--- src/rtl/sdram_pkg.sv ---
// Shared types for the SDRAM command issuer: FSM state, latched request, row type.
package sdram_pkg;

  localparam int PKG_ROW_WIDTH = 14;
  localparam int PKG_COL_WIDTH = 10;
  localparam int PKG_BANK_BITS = 2;
  localparam int PKG_ID_WIDTH  = 4;

  typedef enum logic [2:0] {
    ST_IDLE,
    ST_DECIDE,
    ST_PRE_ISSUE,
    ST_PRE_WAIT,
    ST_ACT_ISSUE,
    ST_ACT_WAIT,
    ST_ACCESS,
    ST_AUTO_PRE
  } issuer_state_t;

  typedef logic [PKG_ROW_WIDTH-1:0] bank_row_t;

  typedef struct packed {
    logic                     write;
    logic [PKG_BANK_BITS-1:0] bank;
    bank_row_t                row;
    logic [PKG_COL_WIDTH-1:0] col;
    logic [PKG_ID_WIDTH-1:0]  id;
  } sdram_req_t;

  function automatic int timer_width(input int limit);
    return ($clog2(limit + 2) > 8) ? $clog2(limit + 2) : 8;
  endfunction

endpackage

--- src/rtl/sdram_wait_timer.sv ---
// Saturating wait counter; expired is high once the count has passed LIMIT.
module sdram_wait_timer
  import sdram_pkg::*;
#(
  parameter int LIMIT = 64,
  parameter int WIDTH = 8
) (
  input  logic clk,
  input  logic rst,
  input  logic clr_i,
  input  logic en_i,
  output logic expired_o
);

  logic [WIDTH-1:0] count_q;

  always_ff @(posedge clk or posedge rst) begin
    if (rst) begin
      count_q <= '0;
    end else if (clr_i) begin
      count_q <= '0;
    end else if (en_i && (count_q != '1)) begin
      count_q <= count_q + 1'b1;
    end
  end

  assign expired_o = (count_q > WIDTH'(LIMIT));

endmodule

--- src/rtl/sdram_cmd_issuer.sv ---
// One-request-at-a-time issuer: decides hit/closed/conflict, pulses precharge/activate, issues the access.
// Define SDRAM_CLOSED_PAGE_EN for closed-page policy (auto-precharge after every access).
module sdram_cmd_issuer
  import sdram_pkg::*;
#(
  parameter int ROW_WIDTH       = PKG_ROW_WIDTH,
  parameter int COL_WIDTH       = PKG_COL_WIDTH,
  parameter int NUM_GROUPS      = 2,
  parameter int BANKS_PER_GROUP = 2,
  parameter int BANKS           = NUM_GROUPS * BANKS_PER_GROUP,
  parameter int BANK_BITS       = $clog2(BANKS),
  parameter int ID_WIDTH        = PKG_ID_WIDTH,
  parameter int WAIT_LIMIT      = 64
) (
  input  logic                       clk,
  input  logic                       rst,
  input  logic                       req_valid,
  output logic                       req_ready,
  input  logic                       req_write,
  input  logic [BANK_BITS-1:0]       req_bank,
  input  logic [ROW_WIDTH-1:0]       req_row,
  input  logic [COL_WIDTH-1:0]       req_col,
  input  logic [ID_WIDTH-1:0]        req_id,
  input  logic [BANKS*ROW_WIDTH-1:0] bank_open_row,
  input  logic [BANKS-1:0]           bank_ready,
  input  logic [BANKS-1:0]           bank_active,
  input  logic [BANKS-1:0]           bank_blocked,
  output logic [BANKS-1:0]           precharge,
  output logic [BANKS-1:0]           activate,
  output logic [ROW_WIDTH-1:0]       row_address,
  output logic                       cmd_valid,
  input  logic                       cmd_ready,
  output logic                       cmd_write,
  output logic [BANK_BITS-1:0]       cmd_bank,
  output logic [ROW_WIDTH-1:0]       cmd_row,
  output logic [COL_WIDTH-1:0]       cmd_col,
  output logic [ID_WIDTH-1:0]        cmd_id,
  output logic                       row_hit,
  output logic                       timeout_err
);

  localparam int TMR_W = timer_width(WAIT_LIMIT);

  issuer_state_t          state_q;
  sdram_req_t             req_q;
  logic                   req_ready_q;
  logic [BANKS-1:0]       pre_q;
  logic [BANKS-1:0]       act_q;
  logic [ROW_WIDTH-1:0]   row_addr_q;
  logic                   cmd_valid_q;
  logic                   row_hit_q;
  logic                   timeout_q;
  logic                   tmr_clr_q;
  logic                   tmr_expired;

  logic                   blk;
  logic                   rdy;
  logic                   act_b;
  logic                   row_match;
  logic [BANKS-1:0]       bank_sel;
  bank_row_t              open_row;

  assign blk       = bank_blocked[req_q.bank];
  assign rdy       = bank_ready[req_q.bank];
  assign act_b     = bank_active[req_q.bank];
  assign open_row  = bank_open_row[int'(req_q.bank) * ROW_WIDTH +: ROW_WIDTH];
  assign row_match = (open_row == req_q.row);
  assign bank_sel  = BANKS'(1) << req_q.bank;

  sdram_wait_timer #(
    .LIMIT (WAIT_LIMIT),
    .WIDTH (TMR_W)
  ) u_wait_timer (
    .clk       (clk),
    .rst       (rst),
    .clr_i     (tmr_clr_q),
    .en_i      (state_q != ST_IDLE),
    .expired_o (tmr_expired)
  );

  // tmr_clr_q is high for exactly the first cycle of each wait state; the
  // PRE/ACT waits ignore that cycle because the tracker may raise blocked late.
  always_ff @(posedge clk or posedge rst) begin
    if (rst) begin
      state_q     <= ST_IDLE;
      req_q       <= '0;
      req_ready_q <= 1'b1;
      pre_q       <= '0;
      act_q       <= '0;
      row_addr_q  <= '0;
      cmd_valid_q <= 1'b0;
      row_hit_q   <= 1'b0;
      timeout_q   <= 1'b0;
      tmr_clr_q   <= 1'b0;
    end else begin
      row_hit_q <= 1'b0;
      tmr_clr_q <= 1'b0;
      timeout_q <= timeout_q | (tmr_expired & ~tmr_clr_q);
      case (state_q)
        ST_IDLE: begin
          if (req_valid && req_ready_q) begin
            req_q       <= '{write: req_write, bank: req_bank, row: req_row,
                             col: req_col, id: req_id};
            req_ready_q <= 1'b0;
            tmr_clr_q   <= 1'b1;
            state_q     <= ST_DECIDE;
          end
        end
        ST_DECIDE: begin
          if (!blk) begin
            if (act_b && rdy && row_match) begin
              row_hit_q   <= 1'b1;
              cmd_valid_q <= 1'b1;
              tmr_clr_q   <= 1'b1;
              state_q     <= ST_ACCESS;
            end else if (act_b) begin
              pre_q   <= bank_sel;
              state_q <= ST_PRE_ISSUE;
            end else begin
              act_q      <= bank_sel;
              row_addr_q <= req_q.row;
              state_q    <= ST_ACT_ISSUE;
            end
          end
        end
        ST_PRE_ISSUE: begin
          if (!blk) begin
            pre_q     <= '0;
            tmr_clr_q <= 1'b1;
            state_q   <= ST_PRE_WAIT;
          end
        end
        ST_PRE_WAIT: begin
          if (!tmr_clr_q && rdy && !blk) begin
            act_q      <= bank_sel;
            row_addr_q <= req_q.row;
            state_q    <= ST_ACT_ISSUE;
          end
        end
        ST_ACT_ISSUE: begin
          if (!blk) begin
            act_q      <= '0;
            row_addr_q <= '0;
            tmr_clr_q  <= 1'b1;
            state_q    <= ST_ACT_WAIT;
          end
        end
        ST_ACT_WAIT: begin
          if (!tmr_clr_q && rdy && !blk) begin
            cmd_valid_q <= 1'b1;
            tmr_clr_q   <= 1'b1;
            state_q     <= ST_ACCESS;
          end
        end
        ST_ACCESS: begin
          if (cmd_ready) begin
            cmd_valid_q <= 1'b0;
`ifdef SDRAM_CLOSED_PAGE_EN
            pre_q       <= bank_sel;
            tmr_clr_q   <= 1'b1;
            state_q     <= ST_AUTO_PRE;
`else
            req_ready_q <= 1'b1;
            state_q     <= ST_IDLE;
`endif
          end
        end
`ifdef SDRAM_CLOSED_PAGE_EN
        ST_AUTO_PRE: begin
          if (!blk) begin
            pre_q       <= '0;
            req_ready_q <= 1'b1;
            state_q     <= ST_IDLE;
          end
        end
`endif
        default: begin
          state_q <= ST_IDLE;
        end
      endcase
    end
  end

  // A held pulse is masked while the bank is blocked, so it reaches the
  // tracker in exactly one unblocked cycle.
  assign precharge   = pre_q & ~bank_blocked;
  assign activate    = act_q & ~bank_blocked;
  assign row_address = row_addr_q;
  assign req_ready   = req_ready_q;
  assign cmd_valid   = cmd_valid_q;
  assign cmd_write   = req_q.write;
  assign cmd_bank    = req_q.bank;
  assign cmd_row     = req_q.row;
  assign cmd_col     = req_q.col;
  assign cmd_id      = req_q.id;
  assign row_hit     = row_hit_q;
  assign timeout_err = timeout_q;

endmodule

--- config.mk ---
export PLATFORM = ihp-sg13g2
export DESIGN_NAME = sdram_cmd_issuer
export DESIGN_NICKNAME = d
export VERILOG_FILES = /design/src/rtl/sdram_pkg.sv /design/src/rtl/sdram_wait_timer.sv /design/src/rtl/sdram_cmd_issuer.sv
export SDC_FILE = /design/constraint.sdc
export NUM_CORES = 1
export LEC_CHECK = 0
export BUFFER_PORTS_ARGS = -buffer_cell sg13g2_buf_2
export CELL_PAD_IN_SITES_DETAIL_PLACEMENT = 1
export CELL_PAD_IN_SITES_GLOBAL_PLACEMENT = 1
export CORE_UTILIZATION = 40
export CTS_CLUSTER_DIAMETER = 100
export DETAILED_ROUTE_END_ITERATION = 10
export GPL_ROUTABILITY_DRIVEN = 0
export HOLD_SLACK_MARGIN = 0.02
export PLACE_DENSITY_LB_ADDON = 0.25
export SLEW_MARGIN = 20
export SYNTH_ARGS = -nofsm -noshare
export SYNTH_HDL_FRONTEND = slang
export SYNTH_SLANG_ARGS = --single-unit
--- constraint.sdc ---
create_clock -name clk -period 2.45 [get_ports clk]
set_input_delay 0.49 -clock clk [delete_from_list [all_inputs] [get_ports clk]]
set_output_delay 0.49 -clock clk [all_outputs]
set_load 0.01 [all_outputs]
After elaboration in Yosys (flattened, before gate mapping)
Index checks and enable logic that the tools add are counted.
- flip-flop bits (word level): 69
- input bits: 103
- word-level logic and storage cells: 117
- output and inout bits: 57
- multipliers: 1
- $lt $le $gt $ge: 2
- shifts and indexed selects: 2
- bitwise gates (word level): 6
- reductions and logical operators: 22
- muxes and demuxes: 49
- add/sub/neg operators: 1
- eq/ne operators: 19
- operators with widths (kind ; count):
    14-bit 2-to-1 mux ; 5
    56-bit by 7-bit indexed part select with 14-bit output ; 1
    14-bit one-hot mux with 3 select lines ; 1
    4-bit 2-to-1 mux ; 8
    3-bit 2-to-1 mux ; 9
    2-bit != test (second input constant) ; 11
    3-bit one-hot mux with 7 select lines ; 1
    8-bit 2-to-1 mux ; 2
    1-bit 2-to-1 mux ; 15
    14-bit equality test ; 1
    4-bit one-hot mux with 3 select lines ; 1
    5-bit AND reduction ; 2
    3-bit equality test (second input constant) ; 3
    3-bit nonzero test ; 3
    8-bit by 1-bit adder with 8-bit output (second input constant) ; 1
    4-bit AND ; 2
    8-bit by 7-bit > comparator with 1-bit output (second input constant) ; 1
    8-bit != test (second input constant) ; 1
    4-bit one-hot mux with 2 select lines ; 1
    7-bit AND reduction ; 1
    1-bit binary-select mux with 2-bit select ; 3
    3-bit by 2-bit equality test with 1-bit output (second input constant) ; 2
    1-bit logical AND ; 6
    6-bit AND reduction ; 1
    other kinds (17) ; 20

Longest topological paths before layout
Gate-level depths: netlist of the first run.
- word-level depth: 7
- mapped depth: 10
- depth with buffers taken out: 7

Hierarchy
From an unflattened synthesis of the first run, not the netlist that was laid out.
- cells, all modules: 371
- area, all modules: 7061.5 um2
- by module, submodules not included (module ; cells each ; times used ; area an instance (um2)):
    sdram_cmd_issuer ; 322 ; 1 ; 6283.2
    sdram_wait_timer ; 49 ; 1 ; 778.4

Worst setup path after synthesis of the first run
OpenSTA, ideal clock, no wires.
- path type: input -> register
- start: in bank_open_row[46]
- end: reg pre_q[0]
- setup slack: 0.899 ns
- arrival time: 1.429 ns
- data required time: 2.328 ns
- stages on the path: 7
- buffers on the path: 0
- library setup time: 0.122 ns
- cells stage by stage: mux4_1 -> xnor2_1 -> and2_1 -> and4_1 -> nand4_1 -> nand2_2 -> mux2_1
- word-level cells in the longest chain between the ends: 5
- RTL lines (element ; RTL line ; source):
    from (decl) ; sdram_cmd_issuer.sv:24 ; input logic [BANKS*ROW_WIDTH-1:0] bank_open_row,
    56-bit by 7-bit indexed part select with 14-bit output ; sdram_cmd_issuer.sv:66 ; assign open_row = bank_open_row[int'(req_q.bank) * ROW_WIDTH +: ROW_WIDTH];
    14-bit equality test ; sdram_cmd_issuer.sv:67 ; assign row_match = (open_row == req_q.row);
    1-bit logical AND ; sdram_cmd_issuer.sv:111 ; if (act_b && rdy && row_match) begin
    2-bit != test (no line) ; n/a ;
    5-bit AND reduction (no line) ; n/a ;
    to (signal assigned) ; sdram_cmd_issuer.sv:117 ; pre_q <= bank_sel;
    to (decl) ; sdram_cmd_issuer.sv:47 ; logic [BANKS-1:0] pre_q;
No other way between the ends.
A chain may end at the register's enable or synchronous reset.

Worst setup path after layout of the first run
- start: reg req_q, in the netlist cmd_bank[0]
- end: reg pre_q[0]
- word-level cells in the longest chain between the ends: 6
- RTL lines (element ; RTL line ; source):
    from (decl) ; sdram_cmd_issuer.sv:45 ; sdram_req_t req_q;
    from (signal assigned) ; sdram_cmd_issuer.sv:102 ; req_q <= '{write: req_write, bank: req_bank, row: req_row,
    2-bit by 3-bit multiplier with 5-bit output, or another cell as far along ; sdram_cmd_issuer.sv:66 ;
    56-bit by 7-bit indexed part select with 14-bit output, or another cell as far along ; sdram_cmd_issuer.sv:66 ;
    14-bit equality test / 1-bit logical AND (equally long branches) ; sdram_cmd_issuer.sv:67, sdram_cmd_issuer.sv:111 ;
    1-bit logical AND ; sdram_cmd_issuer.sv:111 ;
    2-bit != test (no line) ; n/a ;
    5-bit AND reduction (no line) ; n/a ;
Parallel ways exist; a longest one is shown, timed or not. The select of a mux whose other input is x is not followed.

==> out/summary.txt, run 1 <==
Port Buf Inserts -> 159
H-tree depth -> 4
I/O pins -> 160
number of global-route vias before repair -> 3678
cells taking the most area after synthesis -> dfrbpq_1, mux2_1, mux4_1, o21ai_1, nand3_1
area of the multi-input gates -> 0.00318 mm2
dpl hpwl -> 14600 um
pre-CTS setup slack -> 0.621 ns
Clk Tree Root Cell -> buf_4
violated checks -> fanout limit
latest clock arrival within the worst-skew pair -> 0.34 ns
Storage cell area -> 0.00338 mm2
clock transition at the registers of the reported paths -> 0.03 ns
average wire per standard cell -> 31.1 um
Layout Skew -> 0.00944 ns
via count -> 3258
Crit Path Category -> flop to flop
Leakage Power -> 510 nW
Starting Density -> 0.416
Max Fanout on Critical Path -> 8
top_reg_cell synth -> dfrbpq_1
initial antenna violation count -> 0
total power -> 4.91 mW
fmax -> 543 MHz
initial DRC count -> 147
RSZ-0062 raised after global routing -> false
Synth top cells by count -> dfrbpq_1, mux2_1, o21ai_1, inv_1, nand3_1
drt drc -> 0
CP endpoint kind -> flop
# diodes -> 0
Synth top area share -> 0.477
Warnings, synthesis -> 1
drt first pass iters -> 4
Seq/Total Area, Yosys -> 0.477
remaining antenna violation count -> 0
Syn Inst Count -> 363
setup ws final -> 0.607 ns
Die W -> 168 um
max-slew violations -> 0
CTS tree -> done
Max-slew headroom -> 0.886
Tmin final -> 1.84 ns
Finished Layout Cells -> 565
Post-Route WL -> 17600 um
outcome -> finished with violations
crit-path leading delay family -> multiplexers
Slowest-stage cell, CP -> dfrbpq_1
number of synthesized register bits -> 69
Core ar. -> 0.0170 mm2
largest net degree at the start of global routing -> 17
CTS Buffer Depth -> 2
CTS Hold Bufs -> 0
tapcells inserted -> 0
TritonCTS buffer count -> 17
startpoint types -> flop
Synth area leader -> dfrbpq_1
die footprint -> 0.0283 mm2
worst path bufs/invs -> 1
Levels on crit path -> 8
clk sinks -> 69
VDD IR-drop max -> 4.47 mV
Die H -> 168 um
post-CTS resize count -> 0
Netlist cell types -> 34
max-fanout violation count -> 1
Congestion Overflow GR -> 0
area delta synth->final -> 25.1%
Layout Nets -> 659
period utilization -> 0.752
Post-CTS Setup Bufs -> 0
vias per std cell -> 5.77
dominant cell by count in the synthesized netlist -> dfrbpq_1
Setup TNS -> 0 ns
share of layout cells above drive strength 1 -> 0.326
reg2reg path depth -> 8
first-pass GRT wire length -> 26400 um
Syn Area/Cell -> 19.5 um2
Crit path arrival time -> 2.06 ns
Final Hold Fails -> 0
placed cell count -> 537
Worst Hold Class -> flop to flop
Tot GR Track Use -> 0.0850
Syn Std Cell Area -> 0.00709 mm2
Critical Path Max Stage Delay -> 0.36 ns
# fillers -> 1160
Worst EP required -> 2.67 ns
syn nets -> 466
crit path cell chain -> buf_1, mux4_1, xnor2_1, nand2_1, a221oi_1, nand4_1, nand2_2, mux2_1
Worst Max-Slew Pin Slew -> 0.286 ns
num rows -> 34
MaxCap Viol Count -> 0
final number of setup-violating endpoints -> 0
Hold Path Depth -> 2
Pwr Density -> 553 mW/mm2
## flip-flops by register name (all words and copies together), names as in the netlist, 2 cells and up
| register | flops |
|---|---|
| act_q | 4 |
| cmd_row | 14 |
| cmd_col | 10 |
| u_wait_timer.count_q | 8 |
| cmd_bank | 2 |
| row_address | 14 |
| pre_q | 4 |
| state_q | 3 |
| cmd_id | 4 |
## worst register-to-register path: cells and delay by family (launching register included)
family | cells | stage delay (ns)
compound gates | 1 | 0.10
xor+xnor | 1 | 0.11
mux | 2 | 0.46
simple gates | 3 | 0.42
buf+inv | 1 | 0.27
flops | 1 | 0.36
## power breakdown
group          switching [mW]  internal, mW
logic                   0.811         0.899
clock network           0.334         0.505
registers               0.228          2.13
total                    1.37          3.53
## logic make-up (layout without fill, tap and decap cells)
kind of cell / Yosys count / count (layout) / share of synthesized area
AOI/OAI and AO/OA: 47 / 47 / 0.0658
xor gates and xnor gates: 15 / 15 / 0.0307
buffers and inverters: 47 / 249 / 0.0750
DFF: 69 / 69 / 0.477
muxes: 59 / 59 / 0.190
and+or+nand+nor: 126 / 126 / 0.161
## stage by stage
stage / hold WS, ns / utilization / cell area, um2
4_1_cts: 0.307 / 0.521 / 8870
5_1_grt: 0.291 / 0.521 / 8870
3_5_place_dp: 0.294 / 0.494 / 8410
6_report: 0.302 / 0.521 / 8870
3_3_place_gp: 0.288 / 0.494 / 8410
2_1_floorplan: 0.279 / - / 7090
## routing by layer
layer,global-route usage,wire length (um),up-vias
Metal1,-,-,1739
Metal2,0.209,9400,1492
Metal3,0.139,8040,27
Metal4,0,155,0
Metal5,0,0,-
## placed cells by master, fill, tap and decap left out
master	instances
a21o_1	2
a21oi_1	7
a21oi_2	2
a221oi_1	2
a22oi_1	6
and2_1	4
and3_1	2
and4_1	6
buf_1	34
buf_2	161
buf_4	2
buf_8	16
dfrbpq_1	69
inv_1	36
mux2_1	45
mux4_1	14
nand2_1	20
nand2_2	1
nand2b_1	11
nand3_1	25
nand3b_1	4
nand4_1	4
nor2_1	24
nor2_2	1
nor2b_1	9
nor3_1	8
nor3_2	1
nor4_1	1
o21ai_1	28
or2_1	4
or3_1	1
xnor2_1	12
xor2_1	3
## path summary, 6_finish.rpt
path	to	startpoint	slack [ns]
setup / recovery	pre_q[0]$_DFFE_PP0P_	cmd_bank[0]$_DFFE_PP0P_	0.61
hold / removal	row_address[13]$_DFFE_PP0P_	row_address[13]$_DFFE_PP0P_	0.30
setup reg to reg	pre_q[0]$_DFFE_PP0P_	cmd_bank[0]$_DFFE_PP0P_	0.61
hold reg to reg	row_address[13]$_DFFE_PP0P_	row_address[13]$_DFFE_PP0P_	0.30
max in group asynchronous	row_address[4]$_DFFE_PP0P_	rst	1.39
min in group asynchronous	cmd_id[0]$_DFFE_PP0P_	rst	0.47
## area by class of cell
| cell class | count | area share |
|---|---|---|
| clock inverters | 11 | 0.00675 |
| repair buffers | 196 | 0.194 |
| multi-input cells | 247 | 0.358 |
| clock buffers | 17 | 0.0442 |
| flip-flops and latches | 69 | 0.381 |
| inverters | 25 | 0.0153 |
Power figures use the tool's default switching activity.
==> inputs of run 2 (changes only) <==
clock period = 1.8 ns   (was 2.45 ns; I/O delays follow)
==> out/summary.txt, run 2 (synthesis gave the netlist of run 1 again) <==
violated checks -> fanout limit
initial antenna violation count -> 0
clock transition at the registers of the reported paths -> 0.03 ns
CTS Buffer Depth -> 2
initial DRC count -> 178
average wire per standard cell -> 31.7 um
via count -> 3394
highest metal used -> Metal4
Max-slew headroom -> 0.897
TritonCTS buffer count -> 17
Slowest-stage cell, CP -> dfrbpq_2
clk sinks -> 69
Tot GR Track Use -> 0.0883
drt drc -> 0
crit path cell chain -> buf_2, mux4_1, o21ai_1, a22oi_1, nor2_2, buf_2, buf_1, nand3_1, o21ai_1
WL Metal4 -> 343 um
Area after DPL -> 0.00852 mm2
RSZ-0062 raised after global routing -> false
fmax -> 625 MHz
fin util -> 0.528
Die W -> 168 um
VDD IR-drop max -> 11.3 mV
outcome -> finished with violations
Crit Path Category -> flop to flop
remaining antenna violation count -> 0
first-pass GRT wire length -> 27400 um
drt first pass iters -> 4
Setup TNS -> 0 ns
Final Hold Fails -> 0
vias per std cell -> 5.88
placed cell count -> 548
die footprint -> 0.0283 mm2
cell area after layout -> 0.00898 mm2
Metal3 Routed Length -> 8100 um
max-fanout violation count -> 1
max-slew violations -> 0
Worst EP required -> 1.99 ns
Metal2 wire length -> 9830 um
Pwr Density -> 752 mW/mm2
Worst Max-Slew Pin Slew -> 0.257 ns
Worst Hold Class -> input port to flop
commonest non-fill, non-tap cells in the layout -> buf_2, dfrbpq_1, mux2_1, inv_1, buf_1
Tmin final -> 1.60 ns
R2R Path Start -> cmd_bank[0]$_DFFE_PP0P_
tapcells inserted -> 0
# fillers -> 1157
share of layout cells above drive strength 1 -> 0.341
number of global-route vias before repair -> 3783
Core ar. -> 0.0170 mm2
Port Buf Inserts -> 159
Clk Tree Root Cell -> buf_4
dpl hpwl -> 15000 um
largest net degree at the start of global routing -> 17
CTS tree -> done
Finished Layout Cells -> 577
H-tree depth -> 4
area delta synth->final -> 26.8%
Layout Skew -> 0.00413 ns
num rows -> 34
Crit path arrival time -> 1.79 ns
startpoint types -> flop
final number of setup-violating endpoints -> 0
MaxCap Viol Count -> 0
Die H -> 168 um
Post-Route WL -> 18300 um
CP endpoint kind -> flop
period utilization -> 0.889
latest clock arrival within the worst-skew pair -> 0.33 ns
Leakage Power -> 505 nW
worst path bufs/invs -> 3
I/O pins -> 160
Starting Density -> 0.416
CP startpoint -> cmd_bank[0]$_DFFE_PP0P_
Critical Path Max Stage Delay -> 0.26 ns
Congestion Overflow GR -> 0
Max Fanout on Critical Path -> 8
hold_sp -> req_col[8]
crit-path leading delay family -> buffers and inverters
CTS Hold Bufs -> 0
# diodes -> 0
most common cell after layout, fill and taps aside -> buf_2
Layout Nets -> 671
## run 2: cell count changes in the layout (fill, tap and decap cells not counted), sizes merged
cell,before,now
buf,213,225
## run 2: routing by layer
layer | track usage | vias to the layer above
Metal5 | 0 | -
Metal2 | 0.224 | 1592
Metal1 | - | 1764
Metal4 | 0.000966 | 0
Metal3 | 0.138 | 38
## run 2: path summary, 6_finish.rpt
kind | to | cells after the start | slack [ns]
max | row_address[8]$_DFFE_PP0P_ | 9 | 0.20
min | cmd_col[8]$_DFFE_PP0P_ | 2 | 0.22
max reg2reg | row_address[8]$_DFFE_PP0P_ | 9 | 0.20
min reg2reg | timeout_err$_DFF_PP0_ | 2 | 0.30
max in group asynchronous | row_address[0]$_DFFE_PP0P_ | 5 | 1.02
min in group asynchronous | cmd_write$_DFFE_PP0P_ | 3 | 0.36
## run 2: timing repair
action / 4_1_cts / 5_1_grt
hold endpoints to repair: 0 / 0
setup buffers: 0 / 1
resized for setup: 0 / 2
endpoints found under the setup margin: 0 / 9
## run 2: final cells by class
class	instances	area (um2)	area share
clock inverter	11	59.9	0.00666
timing repair buffer	208	1840	0.205
multi-input combinational	247	3180	0.353
clock buffer	17	392	0.0436
sequential	69	3380	0.377
inverter	25	136	0.0151
## run 2: power by group
group | switching (mW) | internal [mW]
clock network | 0.449 | 0.687
registers | 0.331 | 2.90
logic | 1.12 | 1.27
total | 1.90 | 4.85
## run 2: stage by stage
step	total power [mW]	hold WS [ns]	worst slack, ns
CTS	6.81	0.204	0.0398
floorplan	4.99	0.279	0.0278
finish	6.75	0.220	0.200
detailed placement	5.65	0.297	0.0435
global placement	5.58	0.288	0.141
global route	7.15	0.187	0.0821
==> inputs of run 3 (changes only) <==
PLACE_DENSITY = 0.82   (was default)
PLACE_DENSITY_LB_ADDON = default   (was 0.25)
RECOVER_POWER = 50   (was default)
==> out/summary.txt, run 3 (synthesis gave the netlist of run 1 again) <==
outcome -> finished with violations
violated checks -> fanout limit
CP endpoint kind -> flop
RSZ-0062 raised after global routing -> false
Final Hold Fails -> 0
VDD IR-drop max -> 7.16 mV
Die W -> 168 um
num rows -> 34
Die H -> 168 um
setup ws final -> 0.122 ns
Slowest-stage cell, CP -> mux4_1
H-tree depth -> 4
CTS tree -> done
number of global-route vias before repair -> 3751
dpl hpwl -> 15500 um
area delta synth->final -> 26.3%
Max Fanout on Critical Path -> 6
Pwr Density -> 761 mW/mm2
Core ar. -> 0.0170 mm2
Area after DPL -> 0.00854 mm2
CTS Buffer Depth -> 2
share of layout cells above drive strength 1 -> 0.284
Crit Path Category -> flop to flop
Critical Path Most Common Cell -> and4_1
Tot GR Track Use -> 0.0918
initial antenna violation count -> 0
Tmin final -> 1.68 ns
most common cell after layout, fill and taps aside -> buf_2
Layout Nets -> 671
MaxCap Viol Count -> 0
clock transition at the registers of the reported paths -> 0.04 ns
latest clock arrival within the worst-skew pair -> 0.33 ns
Worst Hold Class -> input port to flop
commonest non-fill, non-tap cells in the layout -> buf_2, dfrbpq_1, buf_1, mux2_1, inv_1
drt drc -> 0
Hold EP -> cmd_col[5]$_DFFE_PP0P_
vias per std cell -> 6.01
reg2reg path depth -> 8
clk sinks -> 69
largest net degree at the start of global routing -> 17
Max-slew headroom -> 0.896
Port Buf Inserts -> 159
Metal3 Routed Length -> 7290 um
Crit path arrival time -> 1.87 ns
WL Metal4 -> 510 um
Worst Max-Slew Pin Slew -> 0.262 ns
Layout Skew -> 0.00544 ns
Clk Tree Root Cell -> buf_4
startpoint types -> flop
Metal2 wire length -> 11200 um
TritonCTS buffer count -> 17
cell area after layout -> 0.00895 mm2
period utilization -> 0.932
tapcells inserted -> 0
remaining antenna violation count -> 0
die footprint -> 0.0283 mm2
placed cell count -> 549
crit path cell chain -> buf_1, mux4_1, xnor2_1, and2_1, and4_1, and4_1, nand3_1, o21ai_1
Starting Density -> 0.416
reg2reg end -> state_q[2]$_DFFE_PP0P_
Finished Layout Cells -> 577
total power -> 6.81 mW
R2R Setup Slk -> 0.12 ns
R2R Path Start -> cmd_bank[0]$_DFFE_PP0P_
Post-CTS Setup Bufs -> 0
WHS -> 0.218 ns
Worst EP required -> 2.00 ns
pre-CTS setup slack -> 0.0624 ns
Leakage Power -> 502 nW
initial DRC count -> 180
Hold Path Depth -> 2
hold_sp -> req_col[5]
Critical Path Max Stage Delay -> 0.27 ns
Congestion Overflow GR -> 0
fmax -> 596 MHz
CTS Hold Bufs -> 0
max-slew violations -> 0
Post-Route WL -> 19000 um
fin util -> 0.526
Setup TNS -> 0 ns
max-fanout violation count -> 1
first-pass GRT wire length -> 28600 um
drt first pass iters -> 4
average wire per standard cell -> 32.9 um
final number of setup-violating endpoints -> 0
via count -> 3466
# diodes -> 0
I/O pins -> 160
post-CTS resize count -> 0
## run 3: cell types whose count changed in the layout (fill, tap and decap cells not counted)
cell and change:
buf_1 +32, buf_4 +2, buf_8 +1, dfrbpq_2 -1, buf_2 -35, dfrbpq_1 +1
## run 3: final cells by class
type / count / area, um2
clock buffers: 17 / 392
clock inverters: 11 / 59.9
fillers: 1171 / 8080
inverters: 25 / 136
multi-input cells: 247 / 3180
flip-flops and latches: 69 / 3380
repair buffers: 208 / 1810
## run 3: critical path, delay by kind of cell, from the launching register on
kind	cells	cell delay, ns
muxes	1	0.27
xor gates and xnor gates	1	0.13
AOI/OAI and AO/OA	1	0.13
DFF	1	0.25
buffers and inverters	1	0.15
and+or+nand+nor	4	0.61
## run 3: power breakdown
group | internal [mW] | switching [mW]
sequential | 2.91 | 0.323
combinational | 1.26 | 1.17
clock | 0.687 | 0.458
total | 4.86 | 1.95
## run 3: metal layers
layer	vias to the layer above	part of all wire	global-route usage
Metal3	58	0.38	0.126
Metal1	1760	-	-
Metal2	1648	0.59	0.252
Metal5	-	0	0
Metal4	0	0.027	0.00386
## run 3: how the worst max path moves through the flow
stage	depth (start not counted)	from	slack (ns)	endpoint
finish	8	cmd_bank[0]$_DFFE_PP0P_	0.12	state_q[2]$_DFFE_PP0P_
floorplan	1	rst	0.03	act_q[0]$_DFFE_PP0P_
global placement	8	cmd_bank[0]$_DFFE_PP0P_	0.11	state_q[2]$_DFFE_PP0P_
detailed placement	8	cmd_bank[0]$_DFFE_PP0P_	0.06	state_q[2]$_DFFE_PP0P_
CTS	8	cmd_bank[0]$_DFFE_PP0P_	0.05	state_q[2]$_DFFE_PP0P_
global route	8	cmd_bank[1]$_DFFE_PP0P_	0.009	row_address[7]$_DFFE_PP0P_
